Note: the PDK is modified. The flow below ran on IHP SG13G2 with a modified .lib file, in which the cells' delays, pin capacitances and power were randomly rescaled. The results are therefore not those of the original IHP SG13G2. The other PDK files (.lef, .gds, wire RC) are unchanged.

### config.mk
export PLATFORM = ihp-sg13g2
export DESIGN_NAME = rng_lfsr_core
export DESIGN_NICKNAME = d
export VERILOG_FILES = /design/src/rtl/rng_lfsr_core.sv
export SDC_FILE = /design/constraint.sdc
export NUM_CORES = 1
export LEC_CHECK = 0
export BUFFER_PORTS_ARGS = -buffer_cell sg13g2_buf_4
export CORE_MARGIN = 22
export CORE_UTILIZATION = 42
export CTS_BUF_LIST = sg13g2_buf_8
export CTS_CLUSTER_SIZE = 4
export DETAILED_ROUTE_END_ITERATION = 10
export LIB_FILES = /design/modified/sg13g2_stdcell_typ_1p20V_25C.lib
export PLACE_DENSITY_LB_ADDON = 0.25
export SLEW_MARGIN = 30
export SYNTH_ARGS = -nofsm -noshare
export SYNTH_HDL_FRONTEND = slang
export SYNTH_SLANG_ARGS = --single-unit
### constraint.sdc
create_clock -name clk -period 2.1 [get_ports clk]
set_clock_uncertainty 0.2 [all_clocks]
set_input_delay 0.42 -clock clk [delete_from_list [all_inputs] [get_ports clk]]
set_output_delay 0.42 -clock clk [all_outputs]
set_load 0.02 [all_outputs]
### src/rtl/rng_lfsr_core.sv
// Random-number core: 16-bit Galois LFSR, pin-seedable, presenting raw bytes,
// divided-rate bytes or rejection-sampled dice rolls (1..6) on a registered byte.
module rng_lfsr_core #(
    parameter int                LFSR_W   = 16,
    parameter logic [LFSR_W-1:0] TAPS     = 16'hB400,
    parameter logic [LFSR_W-1:0] SEED_DEF = 16'hACE1,
    parameter int                DIV_W    = 4
) (
    input  logic       clk,
    input  logic       reset,
    input  logic [1:0] mode,
    input  logic [3:0] seed,
    output logic [7:0] output_data
);

    localparam logic [1:0]       MODE_LOAD = 2'b00;
    localparam logic [1:0]       MODE_RAW  = 2'b01;
    localparam logic [1:0]       MODE_SLOW = 2'b10;
    localparam logic [1:0]       MODE_DICE = 2'b11;
    localparam logic [DIV_W-1:0] DIV_MAX   = {DIV_W{1'b1}};
    localparam logic [DIV_W-1:0] DIV_ONE   = {{(DIV_W-1){1'b0}}, 1'b1};

    function automatic logic [LFSR_W-1:0] lfsr_step(input logic [LFSR_W-1:0] x);
        return (x >> 1) ^ (x[0] ? TAPS : {LFSR_W{1'b0}});
    endfunction

    logic [LFSR_W-1:0] lfsr_r;
    logic [7:0]        data_r;
    logic [DIV_W-1:0]  div_cnt_r;
    logic [1:0]        prev_mode_r;

    logic [LFSR_W-1:0] next_s;
    logic [LFSR_W-1:0] load_val_s;
    logic [LFSR_W-1:0] lfsr_d_s;
    logic [7:0]        data_d_s;
    logic [DIV_W-1:0]  div_eff_s;
    logic [DIV_W-1:0]  div_d_s;
    logic [2:0]        dice_c_s;
    logic              dice_ok_s;

    // Next-state and output selection for the current mode.
    always_comb begin
        next_s     = lfsr_step(lfsr_r);
        load_val_s = {seed, ~seed, seed, ~seed};
        // A mode change restarts the divider so the first SLOW step lands a full period later.
        div_eff_s  = (mode != prev_mode_r) ? {DIV_W{1'b0}} : div_cnt_r;
        dice_c_s   = next_s[2:0];
        dice_ok_s  = (dice_c_s != 3'd0) && (dice_c_s != 3'd7);
        lfsr_d_s   = lfsr_r;
        data_d_s   = data_r;
        div_d_s    = div_eff_s;
        if (lfsr_r == {LFSR_W{1'b0}}) begin
            lfsr_d_s = SEED_DEF;
        end else begin
            case (mode)
                MODE_LOAD: begin
                    lfsr_d_s = load_val_s;
                end
                MODE_RAW: begin
                    lfsr_d_s = next_s;
                    data_d_s = next_s[7:0];
                end
                MODE_SLOW: begin
                    div_d_s = div_eff_s + DIV_ONE;
                    if (div_eff_s == DIV_MAX) begin
                        lfsr_d_s = next_s;
                        data_d_s = next_s[7:0];
                    end else begin
                        lfsr_d_s = lfsr_r;
                        data_d_s = data_r;
                    end
                end
                MODE_DICE: begin
                    lfsr_d_s = next_s;
                    if (dice_ok_s) begin
                        data_d_s = {5'b00000, dice_c_s};
                    end else begin
                        data_d_s = data_r;
                    end
                end
                default: begin
                    lfsr_d_s = lfsr_r;
                end
            endcase
        end
    end

    // State registers with synchronous reset taking priority over every mode.
    always_ff @(posedge clk) begin
        if (reset) begin
            lfsr_r      <= SEED_DEF;
            data_r      <= 8'h00;
            div_cnt_r   <= {DIV_W{1'b0}};
            prev_mode_r <= MODE_LOAD;
        end else begin
            lfsr_r      <= lfsr_d_s;
            data_r      <= data_d_s;
            div_cnt_r   <= div_d_s;
            prev_mode_r <= mode;
        end
    end

    assign output_data = data_r;

endmodule

### ihp-sg13g2_excerpts/config.mk
# Some lines of ihp-sg13g2/config.mk
# A value set with ?= is a default, which the design's own settings replace.
export DONT_USE_CELLS += \
sg13g2_lgcp_1 \
sg13g2_sighold \
sg13g2_slgcp_1 \
sg13g2_dfrbp_2
export IO_PLACER_V ?= Metal2
export IO_PLACER_H ?= Metal3
export MIN_ROUTING_LAYER    ?= Metal2
export MAX_ROUTING_LAYER    ?= Metal5
### ihp-sg13g2_excerpts/tech.lef
# Some lines of ihp-sg13g2/lef/sg13g2_tech.lef
LAYER Metal2
  TYPE ROUTING ;
  DIRECTION VERTICAL ;
  PITCH 0.48 ;
  WIDTH 0.20 ;
END Metal2
LAYER Metal3
  TYPE ROUTING ;
  DIRECTION HORIZONTAL ;
  PITCH 0.42 ;
  WIDTH 0.20 ;
END Metal3
LAYER Metal4
  TYPE ROUTING ;
  DIRECTION VERTICAL ;
  PITCH 0.48 ;
  WIDTH 0.20 ;
END Metal4
LAYER Metal5
  TYPE ROUTING ;
  DIRECTION HORIZONTAL ;
  PITCH 0.42 ;
  WIDTH 0.20 ;
END Metal5
# Some lines of ihp-sg13g2/lef/sg13g2_stdcell.lef
SITE CoreSite
  CLASS CORE ;
  SIZE 0.48 BY 3.78 ;
END CoreSite
### ihp-sg13g2_excerpts/setRC.tcl
# Some lines of ihp-sg13g2/setRC.tcl
# kohm/um and pF/um, for estimates until the routed wires are extracted.
set_layer_rc -layer Metal2 -resistance 2.53519E-03 -capacitance 1.69121E-04
set_layer_rc -layer Metal3 -resistance 1.54329E-03 -capacitance 1.82832E-04
set_layer_rc -layer Metal4 -resistance 6.31424E-04 -capacitance 1.66454E-04
set_layer_rc -layer Metal5 -resistance 6.84051E-04 -capacitance 8.57431E-05
set_wire_rc -signal -resistance 2.07259E-03 -capacitance 1.73072E-04
set_wire_rc -clock -resistance 2.48603E-03 -capacitance 1.44812E-04
### ihp-sg13g2_excerpts/modified/cells.lib
/* Modified .lib (not the original IHP SG13G2 values) */
/* Excerpt of the modified library that the flow read. Cells: for some kinds of gate, the type with
   the most instances after synthesis of run 1. It also covers part of the worst setup path after
   layout of run 1. Delay tables are given for some arcs of that path, cut to the rows and columns
   near its slews and loads. Of an arc's conditions, only those that set its delay on the path are
   kept. Further tables are examples, with their first few index points only. Other cells,
   attributes and tables are omitted. */
/* /design/modified/sg13g2_stdcell_typ_1p20V_25C.lib (modified) */
library (sg13g2_stdcell_typ_1p20V_25C) {
  delay_model : table_lookup;
  capacitive_load_unit (1,pf);
  leakage_power_unit : "1pW";
  time_unit : "1ns";
  voltage_unit : "1V";
  nom_voltage : 1.2;
  power_lut_template (POWER_7x7ds1) {
    variable_1 : input_transition_time;
    variable_2 : total_output_net_capacitance;
  }
  lu_table_template (TIMING_DELAY_7x7ds1) {
    variable_1 : input_net_transition;
    variable_2 : total_output_net_capacitance;
  }
  power_lut_template (passive_POWER_7x1ds1) {
    variable_1 : input_transition_time;
  }
  cell (sg13g2_a21o_1) {
    area : 12.7008;
    pin (X) {
      direction : "output";
      function : "((A1*A2)+B1)";
      timing () {
        related_pin : "A1";
        timing_sense : positive_unate;
        timing_type : combinational;
        when : "!B1";
        cell_fall (TIMING_DELAY_7x7ds1) {
          index_1 ("0.0186, 0.0966, 0.174");
          index_2 ("0.001, 0.0234");
          values ( \
            "0.133445, 0.225721", \
            "0.176775, 0.270033", \
            "0.205904, 0.301717" \
          );
        }
      }
    }
    pin (A1) {
      direction : "input";
      capacitance : 0.00307087;
    }
    pin (A2) {
      direction : "input";
      capacitance : 0.00317229;
    }
    pin (B1) {
      direction : "input";
      capacitance : 0.00297374;
    }
  }
  cell (sg13g2_a221oi_1) {
    area : 14.5152;
    cell_leakage_power : 159.435;
    pin (Y) {
      direction : "output";
      function : "!((A1*A2)+(B1*B2)+C1)";
      internal_power () {
        related_pin : "C1";
        rise_power (POWER_7x7ds1) {
          index_1 ("0.0186, 0.0966, 0.174");
          index_2 ("0.001, 0.0234, 0.039");
          values ( \
            "0.00356643, 0.00386545, 0.00386645", \
            "0.00342931, 0.00363675, 0.00366984", \
            "0.00355812, 0.00364148, 0.0036129" \
          );
        }
      }
    }
    pin (A1) {
      direction : "input";
      capacitance : 0.0033522;
    }
    pin (A2) {
      direction : "input";
      capacitance : 0.00339279;
    }
    pin (B1) {
      direction : "input";
      capacitance : 0.00330472;
    }
    pin (B2) {
      direction : "input";
      capacitance : 0.00341327;
    }
    pin (C1) {
      direction : "input";
      capacitance : 0.00322717;
    }
  }
  cell (sg13g2_and2_1) {
    area : 9.072;
    cell_leakage_power : 77.0616;
    pin (X) {
      direction : "output";
      function : "(A*B)";
      timing () {
        related_pin : "A";
        timing_sense : positive_unate;
        timing_type : combinational;
        cell_rise (TIMING_DELAY_7x7ds1) {
          index_1 ("0.0186, 0.0966");
          index_2 ("0.001, 0.0234");
          values ( \
            "0.0881757, 0.179659", \
            "0.130988, 0.223766" \
          );
        }
      }
    }
    pin (A) {
      direction : "input";
      capacitance : 0.00279682;
    }
    pin (B) {
      direction : "input";
      capacitance : 0.00278973;
    }
  }
  cell (sg13g2_buf_1) {
    area : 7.2576;
    pin (X) {
      direction : "output";
      function : "A";
      timing () {
        related_pin : "A";
        timing_sense : positive_unate;
        timing_type : combinational;
        cell_fall (TIMING_DELAY_7x7ds1) {
          index_1 ("0.0966, 0.174, 0.3294");
          index_2 ("0.001, 0.0234, 0.039");
          values ( \
            "0.140189, 0.233103, 0.290419", \
            "0.17289, 0.268081, 0.325576", \
            "0.217669, 0.319126, 0.376465" \
          );
        }
      }
    }
    pin (A) {
      direction : "input";
      capacitance : 0.00285187;
    }
  }
  cell (sg13g2_buf_8) {
    area : 23.5872;
    cell_leakage_power : 394.833;
    pin (X) {
      direction : "output";
      function : "A";
    }
    pin (A) {
      direction : "input";
      capacitance : 0.0107929;
    }
  }
  cell (sg13g2_dfrbpq_1) {
    area : 48.9888;
    cell_leakage_power : 347.151;
    pin (Q) {
      direction : "output";
      function : "IQ";
      timing () {
        related_pin : "CLK";
        timing_sense : non_unate;
        timing_type : rising_edge;
        cell_fall (TIMING_DELAY_7x7ds1) {
          index_1 ("0.0186, 0.0966, 0.174");
          index_2 ("0.001, 0.0234, 0.039");
          values ( \
            "0.206742, 0.280218, 0.3266", \
            "0.257138, 0.330783, 0.377348", \
            "0.291017, 0.364623, 0.411137" \
          );
        }
      }
    }
    pin (CLK) {
      direction : "input";
      capacitance : 0.00246502;
      internal_power () {
        rise_power (passive_POWER_7x1ds1) {
          index_1 ("0.0186, 0.0966, 0.174");
          values ( \
            "0.00596527, 0.00575667, 0.00577093" \
          );
        }
      }
    }
    pin (D) {
      direction : "input";
      capacitance : 0.00126346;
    }
    pin (RESET_B) {
      direction : "input";
      capacitance : 0.00452713;
    }
    ff (IQ,IQN) {
      clear : "RESET_B'";
      clocked_on : "CLK";
      next_state : "D";
    }
  }
  cell (sg13g2_inv_1) {
    area : 5.4432;
    cell_leakage_power : 35.9118;
    pin (Y) {
      direction : "output";
      function : "!(A)";
      timing () {
        related_pin : "A";
        timing_sense : negative_unate;
        timing_type : combinational;
        cell_rise (TIMING_DELAY_7x7ds1) {
          index_1 ("0.0186, 0.0966, 0.174");
          index_2 ("0.001, 0.0234");
          values ( \
            "0.0185082, 0.0764072", \
            "0.0358501, 0.114641", \
            "0.0445134, 0.144927" \
          );
        }
      }
    }
    pin (A) {
      direction : "input";
      capacitance : 0.0026954;
    }
  }
  cell (sg13g2_mux2_1) {
    area : 18.144;
    cell_leakage_power : 236.485;
    pin (X) {
      direction : "output";
      function : "(!S*A0)+(S*A1)";
      timing () {
        related_pin : "A0";
        timing_sense : positive_unate;
        timing_type : combinational;
        cell_rise (TIMING_DELAY_7x7ds1) {
          index_1 ("0.0186, 0.0966");
          index_2 ("0.001, 0.0234");
          values ( \
            "0.119754, 0.2268", \
            "0.173586, 0.281136" \
          );
        }
      }
      internal_power () {
        related_pin : "S";
        rise_power (POWER_7x7ds1) {
          index_1 ("0.0186, 0.0966");
          index_2 ("0.001, 0.0234");
          values ( \
            "0.0058999, 0.00614729", \
            "0.00584053, 0.00607537" \
          );
        }
      }
    }
    pin (A0) {
      direction : "input";
      capacitance : 0.00333666;
    }
    pin (A1) {
      direction : "input";
      capacitance : 0.00346153;
    }
    pin (S) {
      direction : "input";
      capacitance : 0.00606037;
    }
  }
  cell (sg13g2_nand3_1) {
    area : 9.072;
    cell_leakage_power : 68.0041;
    pin (Y) {
      direction : "output";
      function : "!(A*B*C)";
    }
    pin (A) {
      direction : "input";
      capacitance : 0.00293737;
    }
    pin (B) {
      direction : "input";
      capacitance : 0.00306968;
    }
    pin (C) {
      direction : "input";
      capacitance : 0.00303875;
    }
  }
  cell (sg13g2_nand4_1) {
    area : 10.8864;
    pin (Y) {
      direction : "output";
      function : "!(A*B*C*D)";
      timing () {
        related_pin : "A";
        timing_sense : negative_unate;
        timing_type : combinational;
        cell_fall (TIMING_DELAY_7x7ds1) {
          index_1 ("0.0966, 0.174, 0.3294, 0.6408");
          index_2 ("0.001, 0.0234");
          values ( \
            "0.0749554, 0.242551", \
            "0.0915327, 0.272471", \
            "0.115259, 0.326542", \
            "0.150019, 0.412529" \
          );
        }
      }
    }
    pin (A) {
      direction : "input";
      capacitance : 0.00292845;
    }
    pin (B) {
      direction : "input";
      capacitance : 0.00307055;
    }
    pin (C) {
      direction : "input";
      capacitance : 0.00308965;
    }
    pin (D) {
      direction : "input";
      capacitance : 0.00305933;
    }
  }
  cell (sg13g2_nor2b_1) {
    area : 9.072;
    cell_leakage_power : 72.9445;
    pin (Y) {
      direction : "output";
      function : "!(A+!B_N)";
    }
    pin (A) {
      direction : "input";
      capacitance : 0.00266037;
    }
    pin (B_N) {
      direction : "input";
      capacitance : 0.002062;
    }
  }
  cell (sg13g2_nor4_1) {
    area : 10.8864;
    pin (Y) {
      direction : "output";
      function : "!(A+B+C+D)";
      timing () {
        related_pin : "A";
        timing_sense : negative_unate;
        timing_type : combinational;
        cell_rise (TIMING_DELAY_7x7ds1) {
          index_1 ("0.0966, 0.174");
          index_2 ("0.001, 0.0234");
          values ( \
            "0.215976, 0.62527", \
            "0.241758, 0.654812" \
          );
        }
      }
    }
    pin (A) {
      direction : "input";
      capacitance : 0.00271794;
    }
    pin (B) {
      direction : "input";
      capacitance : 0.00273273;
    }
    pin (C) {
      direction : "input";
      capacitance : 0.00270482;
    }
    pin (D) {
      direction : "input";
      capacitance : 0.00257766;
    }
  }
  cell (sg13g2_o21ai_1) {
    area : 9.072;
    cell_leakage_power : 79.7832;
    pin (Y) {
      direction : "output";
      function : "!((A1+A2)*B1)";
      timing () {
        related_pin : "A1";
        timing_sense : negative_unate;
        timing_type : combinational;
        cell_rise (TIMING_DELAY_7x7ds1) {
          index_1 ("0.0186, 0.0966");
          index_2 ("0.001, 0.0234, 0.039");
          values ( \
            "0.101599, 0.339913, 0.503096", \
            "0.144929, 0.389169, 0.552781" \
          );
        }
      }
    }
    pin (A1) {
      direction : "input";
      capacitance : 0.00354013;
    }
    pin (A2) {
      direction : "input";
      capacitance : 0.00350763;
    }
    pin (B1) {
      direction : "input";
      capacitance : 0.00337011;
    }
  }
  cell (sg13g2_or2_1) {
    area : 9.072;
    cell_leakage_power : 111.448;
    pin (X) {
      direction : "output";
      function : "(A+B)";
      timing () {
        related_pin : "A";
        timing_sense : positive_unate;
        timing_type : combinational;
        cell_rise (TIMING_DELAY_7x7ds1) {
          index_1 ("0.0186, 0.0966, 0.174");
          index_2 ("0.001, 0.0234");
          values ( \
            "0.06764, 0.146809", \
            "0.112236, 0.192034", \
            "0.140996, 0.221837" \
          );
        }
      }
    }
    pin (A) {
      direction : "input";
      capacitance : 0.00212313;
    }
    pin (B) {
      direction : "input";
      capacitance : 0.00197552;
    }
  }
  cell (sg13g2_tiehi) {
    area : 7.2576;
    cell_leakage_power : 32.517;
    pin (L_HI) {
      direction : "output";
      function : "1";
    }
  }
  cell (sg13g2_xor2_1) {
    area : 14.5152;
    cell_leakage_power : 105.346;
    pin (X) {
      direction : "output";
      function : "(A^B)";
      timing () {
        related_pin : "A";
        timing_sense : non_unate;
        timing_type : combinational;
        cell_rise (TIMING_DELAY_7x7ds1) {
          index_1 ("0.0186, 0.0966, 0.174");
          index_2 ("0.001, 0.0234, 0.039");
          values ( \
            "0.0599007, 0.19448, 0.286654", \
            "0.0890864, 0.228242, 0.320716", \
            "0.106947, 0.256663, 0.34991" \
          );
        }
      }
    }
    pin (A) {
      direction : "input";
      capacitance : 0.00706668;
    }
    pin (B) {
      direction : "input";
      capacitance : 0.0063168;
    }
  }
}
The following results are with the modified .lib, not the original.
== The excerpt's cells in the synthesized netlist of run 1 ==
{| class="wikitable"
|+ Instances and area
! library cell !! number !! total area (µm²)
|-
| dfrbpq_1 || 30 || 1469.7
|-
| mux2_1 || 17 || 308.4
|-
| nand3_1 || 15 || 136.1
|-
| nor2b_1 || 12 || 108.9
|-
| o21ai_1 || 12 || 108.9
|-
| a221oi_1 || 10 || 145.2
|-
| and2_1 || 10 || 90.7
|-
| inv_1 || 7 || 38.1
|-
| buf_8 || 4 || 94.3
|-
| xor2_1 || 4 || 58.1
|-
| nor4_1 || 4 || 43.5
|-
| nand4_1 || 3 || 32.7
|-
| buf_1 || 2 || 14.5
|-
| a21o_1 || 1 || 12.7
|-
| or2_1 || 1 || 9.1
|-
| tiehi || 1 || 7.3
|-
| other types (14) || 51 || 538.9
|-
| all cells || 184 || 3216.9
|}

== Slew, load and delay along the final worst setup path of run 1 ==
Loads are pin plus wire capacitance. Wire resistance can move a delay away from a plain table lookup.

* Path kind: register to register
* Clock arrival at the launching flip-flop: 0.3226 ns

{| class="wikitable"
|+ Arcs
! library cell !! timing arc !! edge in and out !! wire delay to the input (ns) !! slew at the input (ns) !! output load (pF) !! arc delay (ns) !! arrival at the output (ns)
|-
| dfrbpq_1 || CLK -> Q || rise -> fall || 0.0000 || 0.0460 || 0.0263 || 0.3064 || 0.6290
|-
| nor4_1 || A -> Y || fall -> rise || 0.0004 || 0.1157 || 0.0067 || 0.3262 || 0.9556
|-
| nand4_1 || A -> Y || rise -> fall || 0.0001 || 0.2612 || 0.0212 || 0.2836 || 1.2393
|-
| buf_1 || A -> X || fall -> fall || 0.0002 || 0.2604 || 0.0218 || 0.2892 || 1.5288
|-
| a21o_1 || A1 -> X || fall -> fall || 0.0004 || 0.1310 || 0.0054 || 0.2082 || 1.7373
|-
| a21oi_1 || A1 -> Y || fall -> rise || 0.0001 || 0.0500 || 0.0033 || 0.1032 || 1.8406
|}

* Arrival: 1.8406 ns
* Required time: 2.0396 ns
* Setup slack: 0.1990 ns

The following results are with the modified .lib, not the original.
==> results of run 1 <==
## metrics by stage
stage	total power [mW]	hold slack, ns
after CTS	0.990	0.194
after detailed placement	0.577	0.230
after global routing	1.03	0.194
final	0.978	0.212
after global placement	0.574	0.224
after floorplan	0.540	0.175
## registers in the layout, summed over array words and instances (netlist names)
register     flops
output_data      8
lfsr_r          16
prev_mode_r      2
div_cnt_r        4
## worst max path at each step
stage,end,start,cells past startpoint,slack (ns)
6_report,div_cnt_r[0],lfsr_r[2],5,0.20
5_1_grt,div_cnt_r[0],lfsr_r[2],5,0.06
4_1_cts,div_cnt_r[0],lfsr_r[2],5,0.20
3_5_place_dp,lfsr_r[6],mode[0],6,0.05
3_3_place_gp,lfsr_r[8],mode[1],6,0.13
2_1_floorplan,lfsr_r[12],mode[1],6,0.38
## layer usage
metal,wire [µm],vias up,part of all wire (%),global-route usage [%]
Metal4,118,0,2.1,0
Metal2,2810,639,50,11.7
Metal5,0,-,0,0
Metal1,-,774,-,-
Metal3,2640,26,47,8.10
## worst reg2reg max path: stages (launching register included)
cell and delay, ns:
dfrbpq_1 0.31, nor4_1 0.33, nand4_1 0.28, buf_1 0.29
a21o_1 0.21, a21oi_1 0.10
## synthesized netlist by cell type
cell,n
nand3b_1,7
nand4_1,3
nor2b_1,12
nor3_2,3
nor2_1,11
xor2_1,4
buf_4,4
nor3_1,8
a21o_1,1
and2_1,10
a221oi_1,10
nor2_2,1
xnor2_1,3
mux2_1,17
o21ai_1,12
a21oi_1,7
nand3_1,15
nor2b_2,1
buf_2,2
buf_8,4
dfrbpq_1,30
tiehi,1
nor4_1,4
nand2_1,1
and3_1,1
buf_1,2
and3_2,1
inv_1,7
or2_1,1
nand2b_1,1
## cells by family (layout without fill, tap and decap cells)
group | Yosys count | in the layout | share of synthesized area (%)
muxes | 17 | 17 | 9.59
DFF | 30 | 30 | 45.7
buffers and inverters | 19 | 50 | 6.94
and+or+nand+nor | 80 | 80 | 24.1
other | 1 | 30 | 0.226
xor gates and xnor gates | 7 | 7 | 3.16
AOI/OAI and AO/OA | 30 | 30 | 10.3
## power groups by stage
stage | clock, mW | combinational, mW | sequential [mW]
2_1_floorplan | 0 | 0.0826 | 0.458
3_5_place_dp | 0 | 0.117 | 0.459
4_1_cts | 0.418 | 0.118 | 0.454
3_3_place_gp | 0 | 0.115 | 0.459
6_report | 0.405 | 0.119 | 0.454
5_1_grt | 0.444 | 0.133 | 0.457
## layout make-up
class | instances | share of cell area, %
timing repair buffer | 32 | 9.09
multi-input combinational | 134 | 39.8
inverter | 7 | 1.00
sequential | 30 | 38.6
tie | 30 | 5.71
clock inverter | 2 | 0.286
clock buffer | 9 | 5.57
==> results, run 1 <==
- The synthesized area divided by synthesized cell count is around 17 µm².
- Subtracting the final worst setup slack from the clock period gives roughly 1.9 ns.
- 16 I/O pins were placed.
- After clock tree synthesis, the clock-pin slew on the worst setup and hold paths is about 0.05 ns.
- The analysis attributes to net switching a power of 261 µW.
- Entering global routing, the biggest net connects 9 pins.
- After legalization and detailed placement, the total HPWL measured 4250 µm.
- Row generation in the floorplan step produced 22 rows.
- The clock drives 30 sinks.
- The area of all placed cells without fillers is 0.00381 mm².
- Traced cell by cell, the critical path runs through nor4_1 -> nand4_1 -> buf_1 -> a21o_1 -> a21oi_1.
- Counting cells, the worst reg-to-reg path comes to 5.
- IR analysis of the VDD net gives a maximum drop of 3170 µV.
- The finished layout holds 244 standard cells, fillers aside.
- STA puts the critical path data required time at between 2 and 2.5 ns.
- The number of warning messages in the yosys log is 1.
- For this block, the via count after detailed routing is 1439.
- The startpoint of the lowest-slack hold path is mode[0].
- The setup slack after placement is slightly above 0.05 ns.
- The type of element launching the critical path is a register.
- The actual transition at the worst max-transition pin is 0.626 ns.
- The count of buffers added by post-CTS timing repair for setup is 0.
- The first global-routing pass estimated about 9000 µm of wire.
- The run finished with clean final reports.
- The via count of the first global-routing pass is roughly 1500.
- For this design, the CTS-stage hold fixing added 0 buffers.
- The number of filler instances in the final layout is roughly 430.
- The horizontal extent of the die is 132 µm.
- Leaving out fill and tap cells, the most frequent cells in the layout are dfrbpq_1 (30), tiehi (30), mux2_1 (17).
- TritonCTS built the clock tree.
- In this design, the stage delay of the slowest critical-path cell is 0.33 ns.
- The count of buffers added on input and output ports is 15.
- The cell sitting at the root of the clock tree is a buf_8.
- Measured against its own limit, the worst slew margin works out to about 75%.
- Once the clock tree was built, the resizer swapped 0 gates to a different size.
- The setup TNS is 0 ns.
- At the end of routability-driven placement, the weighted congestion stood at about 0.49.
- The max capacitance violation total is 0.
- The critical path arrival is about 1.8 ns.
- The violation count after the first detailed-route iteration is just under 90.
- For hold timing, the worst endpoint is prev_mode_r[0].
- The category of cells accounting for the largest share of critical-path delay is simple AND/OR/NAND/NOR gates.
- The count of mapped cells out of synthesis is 184.
- The internal portion of total power is just over 700 µW.
- The final antenna-violating net count is 0.
- The kind of capture point of the worst setup path is a register.
- The total clock buffers created by CTS is 9.
- The core outline area is around 0.0073 mm².
- The max-fanout violation count is 0.
- The class of the tightest hold or removal check is in2reg.
- The synthesized design devotes to its leading area cell type between 40% and 50% of total area.
- The final hold violation count is 0.
- Sequential cells were found to cover a little under half of the synthesized design area.
- The total grt overflow is 0.
- The flow inserted 0 tap cells.
- The setup path with the least slack is of type reg2reg.
- The terminus of the critical flop-to-flop path is div_cnt_r[0].
- The share of total power in combinational logic is roughly an eighth.
- Once placement completed, the tool counted placed cells totaling about 230.
- The net count reported at finish is roughly 250.
- Along the worst hold path, the cell count comes to 3.
- The initial antenna violation count is 0.
- The sequential cell area in the final layout is roughly 0.0015 mm².
- The cell area after placement is between 0.003 and 0.004 mm².
- The latest clock arrival within the worst-skew pair is 0.32 ns.
- Counting flops and latches in the post-synthesis netlist gives 30.
- Global routing consumed, over all layers together, just under 5% of the routing resources.
- The leakage dissipation is between 100 and 150 nW.
- For this run, the top clock speed supported by timing is between 500 and 600 MHz.
- The layout overhead on the synthesized area is 18.5%.
- In this run the number of H-tree levels came out at 3.
- For flop-to-flop paths, the worst setup slack is 0.20 ns.
- The average wire per standard cell is between 20 and 25 µm.
- For this run, design rule violations remaining after detail routing come to 0.
- The netlist uses 30 different library cells.
- The detailed-router iteration count before antenna repair is 4.
- The total die area is approximately 0.017 mm².
- In the final layout, the share of cells above drive strength 1 is 13.5%.
- Setup repair after global routing left no endpoint under its margin.
- The floorplan die height is approximately 130 µm.
- The relative contribution of sequential cells to total power is between 40% and 50%.
- The sum of buffers and inverters on the critical path is 1.
- The slowest cell on the critical path is nor4_1.
- The fraction of power spent switching nets is between 20% and 30%.
- Once the floorplan was initialized, standard cells occupied roughly 44% of the core.
- dfrbpq_1 takes more of the synthesized area than any other cell.
- The repair_antennas step left the layout with diodes totalling 0.
- The max-slew violation count was 0.
- The maximum fanout along the worst path is 6.
- The utilization of the core after routing is roughly 52%.
- For this block, the routed nets add up to between 5000 and 6000 µm of wire.
- The slack of the critical path is about 0.2 ns.
- Yosys attributes the largest share of cell area to dfrbpq_1 (46%), mux2_1 (9.6%), a221oi_1 (4.5%).
- The startpoint identified for the worst register-to-register timing path is lfsr_r[2].
- No sink is reached through more buffers than the 2 on the longest clock path.
- Dividing total power by cell area gives a power density of between 200 and 300 mW/mm².
- The multi-input logic area is 0.00152 mm².
- The total setup violations reported at the end of the flow is 0.
- After synthesis the cells add up to around 0.0032 mm².
- The clock network accounts for about 41% of the total power.
- The final clock period utilization by the worst path is around nine tenths.
- The via density per instance is 5.90.
Note: power is estimated with default switching activity, not from simulation.
==> run 2, diff against run 1 <==
CORE_ASPECT_RATIO = 1.5   (was unset)
The following results are with the modified .lib, not the original.
==> run 2 against run 1 <==
Against the previous run:
- register-to-register slack improved by 0.03 ns
- clock-buffer cell count is the same
- cell area rose by 0.67%
- via count is 1.5% higher
- highest routed layer unchanged
- core utilization decreased by 1.4 points
- setup slack better by 0.027 ns
- global-route usage is 0.11 points lower
- hold slack got worse by 0.0070 ns
- wire length shrank 1.5%
==> results, run 2 (synthesized netlist as in run 1, its figures left out) <==
- The flow ran to the end, and the final reports show no timing, DRC or antenna violations.
- The violation count after the first detailed-route iteration is 111 (+25%).
- The actual transition at the worst max-transition pin is 0.597 ns (-0.0280 ns).
- The placer congestion estimate is 0.474 (-3.4%).
- The post-CTS clock slew at the launch and capture registers of the worst setup and hold paths came to 0.04 ns (about the same).
- The total clock buffers created by CTS is 9 (unchanged).
- The I/O pin total is 16 (unchanged).
- The path class of the tightest hold or removal check is in2reg.
- The critical path's most frequent cell is nand4_1.
- The number of sinks on the clock net is 30 (unchanged).
- The initial antenna violation count came to 0 (unchanged).
- The slack of the critical path is 0.226 ns (+0.0274 ns).
- The total grt overflow came to 0 (unchanged).
- The via count of the routed design is 1461 (+1.5%).
- The count of buffers added by post-CTS timing repair for setup is 0 (unchanged).
- The half-perimeter wire length after detailed placement is 4350 µm (+2.2%).
- The number of filler instances in the final layout is 449 (+3.9%).
- The average wire per standard cell is 22.2 µm (-2.7%).
- The net count reported at finish came to 255 (+1.2%).
- The max-fanout violation count is 0 (unchanged).
- The register with the most flip-flops in the final layout is lfsr_r.
- The cell area after placement is 0.00361 mm² (+0.71%).
- The routed wire length is 5490 µm (-1.5%).
- The final worst hold slack is 0.205 ns (-0.00698 ns).
- The minimum setup slack among reg-to-reg paths is 0.23 ns (+0.03 ns).
- The final hold violation count was 0 (unchanged).
- Relative to the synthesized area, the layout overhead comes to 19.3%.
- The cell total after placement is 236 (+1.3%).
- Among all stages on the critical path, the largest delay is contributed by nor4_1.
- The final cell count without fillers is 247 (+1.2%).
- The total die area is 0.0175 mm² (+0.92%).
- The type of the setup path with the least slack is reg2reg.
- STA classifies the critical path startpoint as a register.
- The max capacitance violation total came to 0 (unchanged).
- The latest clock arrival within the worst-skew pair is 0.32 ns (about the same).
- Setup repair after global routing left no endpoint under its margin.
- The max-slew violation count is 0 (unchanged).
- The detailed-router iteration count before antenna repair is 4 (unchanged).
- The largest net degree at the start of global routing is 9 (unchanged).
- The maximum VDD drop came to 1670 µV (-47%).
- The library cells used most frequently in the layout, excluding fill and tap cells, are dfrbpq_1 (30), tiehi (30), buf_1 (18).
- The headroom to the max-slew limit is 76.2% (+1.1 points).
- The via density per instance is 5.91 (+0.30%).
- Clock tree synthesis selected as its root buffer the cell buf_8.
- The power per cell area is 253 mW/mm² (-1.3%).
- The achievable clock frequency came to 534 MHz (+1.5%).
- The total design power came to 971 µW (-0.66%).
- The setup TNS is 0 ns (unchanged).
- The core outline area is 0.00752 mm² (+3.5%).
- The port buffer count is 15 (unchanged).
- The inserted tap cell count is 0 (unchanged).
- The row count is 28 (+27%).
- The combined global-route utilization of all metal layers is 4.73% (-0.11 points).
- The area of all placed cells without fillers is 0.00384 mm² (+0.67%).
- The final critical path time including I/O delays and setup is 1.87 ns (-0.0274 ns).
- The total setup violations reported at the end of the flow is 0 (unchanged).
- The proportion of layout cells with a drive suffix above 1 is 13.0% (-0.57 points).
- The critical path arrival is 1.83 ns (about the same).
- The maximum fanout along the worst path is 5 (-1).
- The setup slack after placement is 0.113 ns (+0.0613 ns).
- The post-cts hold buffer count is 0 (unchanged).
- The floorplan die height is 151 µm (+15%).
- The via count of the first global-routing pass is 1429 (-5.6%).
- The H-tree depth is 3 (unchanged).
- The horizontal extent of the die came to 115 µm (-12%).
- The critical path required time came to 2.06 ns (+0.02 ns).
- The flip-flop count of the largest register, all copies and words added came to 16 (unchanged).
- The count of instances resized after the clock tree is built is 0 (unchanged).
- The DRC violations left came to 0 (unchanged).
- The antenna diode instance count is 0 (unchanged).
- The maximum cell stage delay along the critical path is 0.33 ns (about the same).
- TritonCTS built the clock tree.
- The global-route wire length before repair is 8850 µm (-3.8%).
- The utilization of the core after routing is 51.0% (-1.4 points).
- The worst-case clock buffer depth is 2 (unchanged).
- The final antenna-violating net count came to 0 (unchanged).
- The final clock period utilization by the worst path was 89.2% (-1.3 points).
- The leakage dissipation is 144 nW (+6.0%).
- The initial core utilization was 42.8% (-1.5 points).
- The kind of capture point of the worst setup path is a register.
- Walking the worst path, the cells encountered are nor4_1 -> nand4_1 -> buf_1 -> nand4_1 -> mux2_1.
## run 2: path summary, 6_finish.rpt
check,startpoint,end,cells past startpoint
hold / removal,mode[1],prev_mode_r[1],2
hold reg to reg,lfsr_r[13],lfsr_r[13],2
setup / recovery,lfsr_r[6],div_cnt_r[3],5
setup reg to reg,lfsr_r[6],div_cnt_r[3],5
## run 2: metal layers
metal	vias up	part of all wire [%]	track usage [%]	wire (µm)
Metal1	779	-	-	-
Metal2	650	58	14.0	3170
Metal3	32	39	6.22	2110
Metal4	0	3.8	0	206
Metal5	-	0	0	0
## run 2: worst max-delay path: cells and delay by family (launching register included)
kind	cells	cell delay, ns
flip-flops	1	0.29
buffers and inverters	1	0.28
AND/OR/NAND/NOR	3	0.70
multiplexers	1	0.25
## run 2: power by group
group / internal [mW] / switching, mW
registers: 0.433 / 0.0205
logic: 0.0489 / 0.0711
clock network: 0.235 / 0.163
total: 0.717 / 0.254
## run 2: final cells by class
type,count,area [µm²],share of cell area (%)
Inverter,7,38.1,0.993
Tie cell,30,218,5.67
Multi-Input combinational cell,134,1520,39.5
Clock inverter,2,10.9,0.284
Sequential cell,30,1470,38.3
Clock buffer,9,212,5.53
Timing Repair Buffer,35,372,9.69
==> run 3, diff against run 2 <==
REMOVE_ABC_BUFFERS = 1   (was unset)
The following results are with the modified .lib, not the original.
==> run 3 against run 2 <==
Against the previous run:
- first-iteration DRC count decreased by 27%
- sequential share of layout area down 0.13 points
- hold slack improved by 0.0042 ns
==> results, run 3 (synthesized netlist as in run 1, its figures left out) <==
- The total grt overflow is 0 (unchanged).
- The detailed-router iteration count before antenna repair is 4 (unchanged).
- The global-route wire length before repair is 8990 µm (+1.5%).
- In the layout the commonest cells are dfrbpq_1 (30), tiehi (30), mux2_1 (17), buf_4 (17), nand3_1 (15).
- The count of buffers added by post-CTS timing repair for setup is 0 (unchanged).
- The I/O pin total is 16 (unchanged).
- The total setup violations reported at the end of the flow is 0 (unchanged).
- The number of filler instances in the final layout came to 447 (-0.45%).
- The post-cts hold buffer count is 0 (unchanged).
- The placer congestion estimate was 0.474 (about the same).
- The maximum fanout along the worst path came to 5 (unchanged).
- The final critical path time including I/O delays and setup is 1.90 ns (+0.0215 ns).
- The total clock buffers created by CTS is 9 (unchanged).
- The class of the tightest hold or removal check is in2reg.
- The row count is 28 (unchanged).
- The layout overhead on the synthesized area is 19.7%.
- The run finished with clean final reports.
- The number of sinks on the clock net is 30 (unchanged).
- The cell chosen for the clock root is buf_8.
- The net count reported at finish is 255 (unchanged).
- The largest net degree at the start of global routing is 9 (unchanged).
- The multi-input logic area is 0.00152 mm² (unchanged).
- The via density per instance is 5.78 (-2.3%).
- The setup TNS was 0 ns (unchanged).
- The final clock period utilization by the worst path is 90.2% (+1.0 points).
- The half-perimeter wire length after detailed placement is 4350 µm (about the same).
- The critical path arrival is 1.86 ns (+0.03 ns).
- The H-tree depth is 3 (unchanged).
- The routed wire length came to 5620 µm (+2.4%).
- The via count of the first global-routing pass is 1455 (+1.8%).
- The final hold violation count was 0 (unchanged).
- The initial antenna violation count is 0 (unchanged).
- The kind of capture point of the worst setup path is a register.
- The proportion of layout cells with a drive suffix above 1 is 14.6% (+1.6 points).
- The inserted tap cell count is 0 (unchanged).
- The max-fanout violation count was 0 (unchanged).
- The total die area is 0.0175 mm² (unchanged).
- The antenna diode instance count came to 0 (unchanged).
- The average wire per standard cell is 22.7 µm (+2.4%).
- The core outline area came to 0.00752 mm² (unchanged).
- The port buffer count is 15 (unchanged).
- The post-CTS clock slew at the launch and capture registers of the worst setup and hold paths is 0.04 ns (about the same).
- The worst-case clock buffer depth came to 2 (unchanged).
- The register ranked first by flip-flop count is lfsr_r.
- The initial core utilization is 42.8% (unchanged).
- The combined global-route utilization of all metal layers is 4.80% (+0.071 points).
- The sequential cell area in the final layout is 0.00147 mm² (unchanged).
- The type of the setup path with the least slack is reg2reg.
- STA classifies the critical path startpoint as a register.
- The flip-flop count of the largest register, all copies and words added is 16 (unchanged).
- The max-slew violation count was 0 (unchanged).
- The horizontal extent of the die is 115 µm (unchanged).
- The violation count after the first detailed-route iteration was 81 (-27%).
- The TritonCTS clock tree is done.
- The max capacitance violation total is 0 (unchanged).
- The leakage dissipation is 144 nW (-0.14%).
- The final antenna-violating net count is 0 (unchanged).
- The count of instances resized after the clock tree is built was 0 (unchanged).
- The latest clock arrival within the worst-skew pair is 0.33 ns (about the same).
- The via count of the routed design is 1428 (-2.3%).
- The setup slack after placement is 0.0559 ns (-0.0568 ns).
- The slack of the critical path is 0.205 ns (-0.0215 ns).
- The headroom to the max-slew limit is 74.1% (-2.1 points).
- The DRC violations left came to 0 (unchanged).
- The maximum VDD drop is 4960 µV (+200%).
- The actual transition at the worst max-transition pin is 0.650 ns (+0.0523 ns).
- Setup repair after global routing left no endpoint under its margin.
- The achievable clock frequency is 528 MHz (-1.1%).
- The power per cell area came to 255 mW/mm² (+0.65%).
- The critical path required time was 2.06 ns (about the same).
- The floorplan die height is 151 µm (unchanged).
-- run 3: cell types whose count changed in the layout (fill, tap and decap cells not counted) --
| cell | before | now |
|---|---|---|
| buf_1 | 18 | 14 |
| buf_2 | 1 | 4 |
| buf_4 | 16 | 17 |
-- run 3: worst max-delay path: stages (launching register included) --
cell      delay (ns)
dfrbpq_1        0.28
nor4_1          0.34
nand4_1         0.30
buf_1           0.29
nand3_1         0.08
mux2_1          0.24
-- run 3: worst paths after layout --
check | from | end | slack [ns] | cells past startpoint
max | lfsr_r[5] | div_cnt_r[1] | 0.20 | 5
min | mode[1] | prev_mode_r[1] | 0.21 | 2
max reg2reg | lfsr_r[5] | div_cnt_r[1] | 0.20 | 5
min reg2reg | lfsr_r[10] | lfsr_r[10] | 0.25 | 2
-- run 3: cell type report --
cell class / instances / share of cell area, %
clock buffer: 9 / 5.51
clock inverter: 2 / 0.283
inverter: 7 / 0.990
multi-input combinational: 134 / 39.4
sequential: 30 / 38.2
tie: 30 / 5.66
timing repair buffer: 35 / 9.99
-- run 3: per-layer routing --
layer	wire, µm	share of wire [%]	up-vias	GRT usage (%)
Metal4	199	3.5	0	0
Metal1	-	-	784	-
Metal5	0	0	-	0
Metal3	2020	36	30	5.88
Metal2	3390	60	614	14.8
-- run 3: where the power goes --
group	internal [mW]	total [mW]	switching (mW)
Sequential	0.433	0.454	0.0214
Clock	0.235	0.407	0.172
Combinational	0.0490	0.119	0.0704
Total	0.717	0.981	0.264
-- run 3: metrics by stage --
stage | util (%) | total power [mW] | hold WS, ns | instance area [µm²] | cells
5_1_grt | 51.2 | 1.04 | 0.201 | 3850 | 247
4_1_cts | 51.2 | 0.995 | 0.196 | 3850 | 247
6_report | 51.2 | 0.981 | 0.209 | 3850 | 247
2_1_floorplan | - | 0.530 | 0.175 | 3240 | 201
3_5_place_dp | 48.2 | 0.578 | 0.246 | 3630 | 236
3_3_place_gp | 48.2 | 0.577 | 0.245 | 3630 | 236
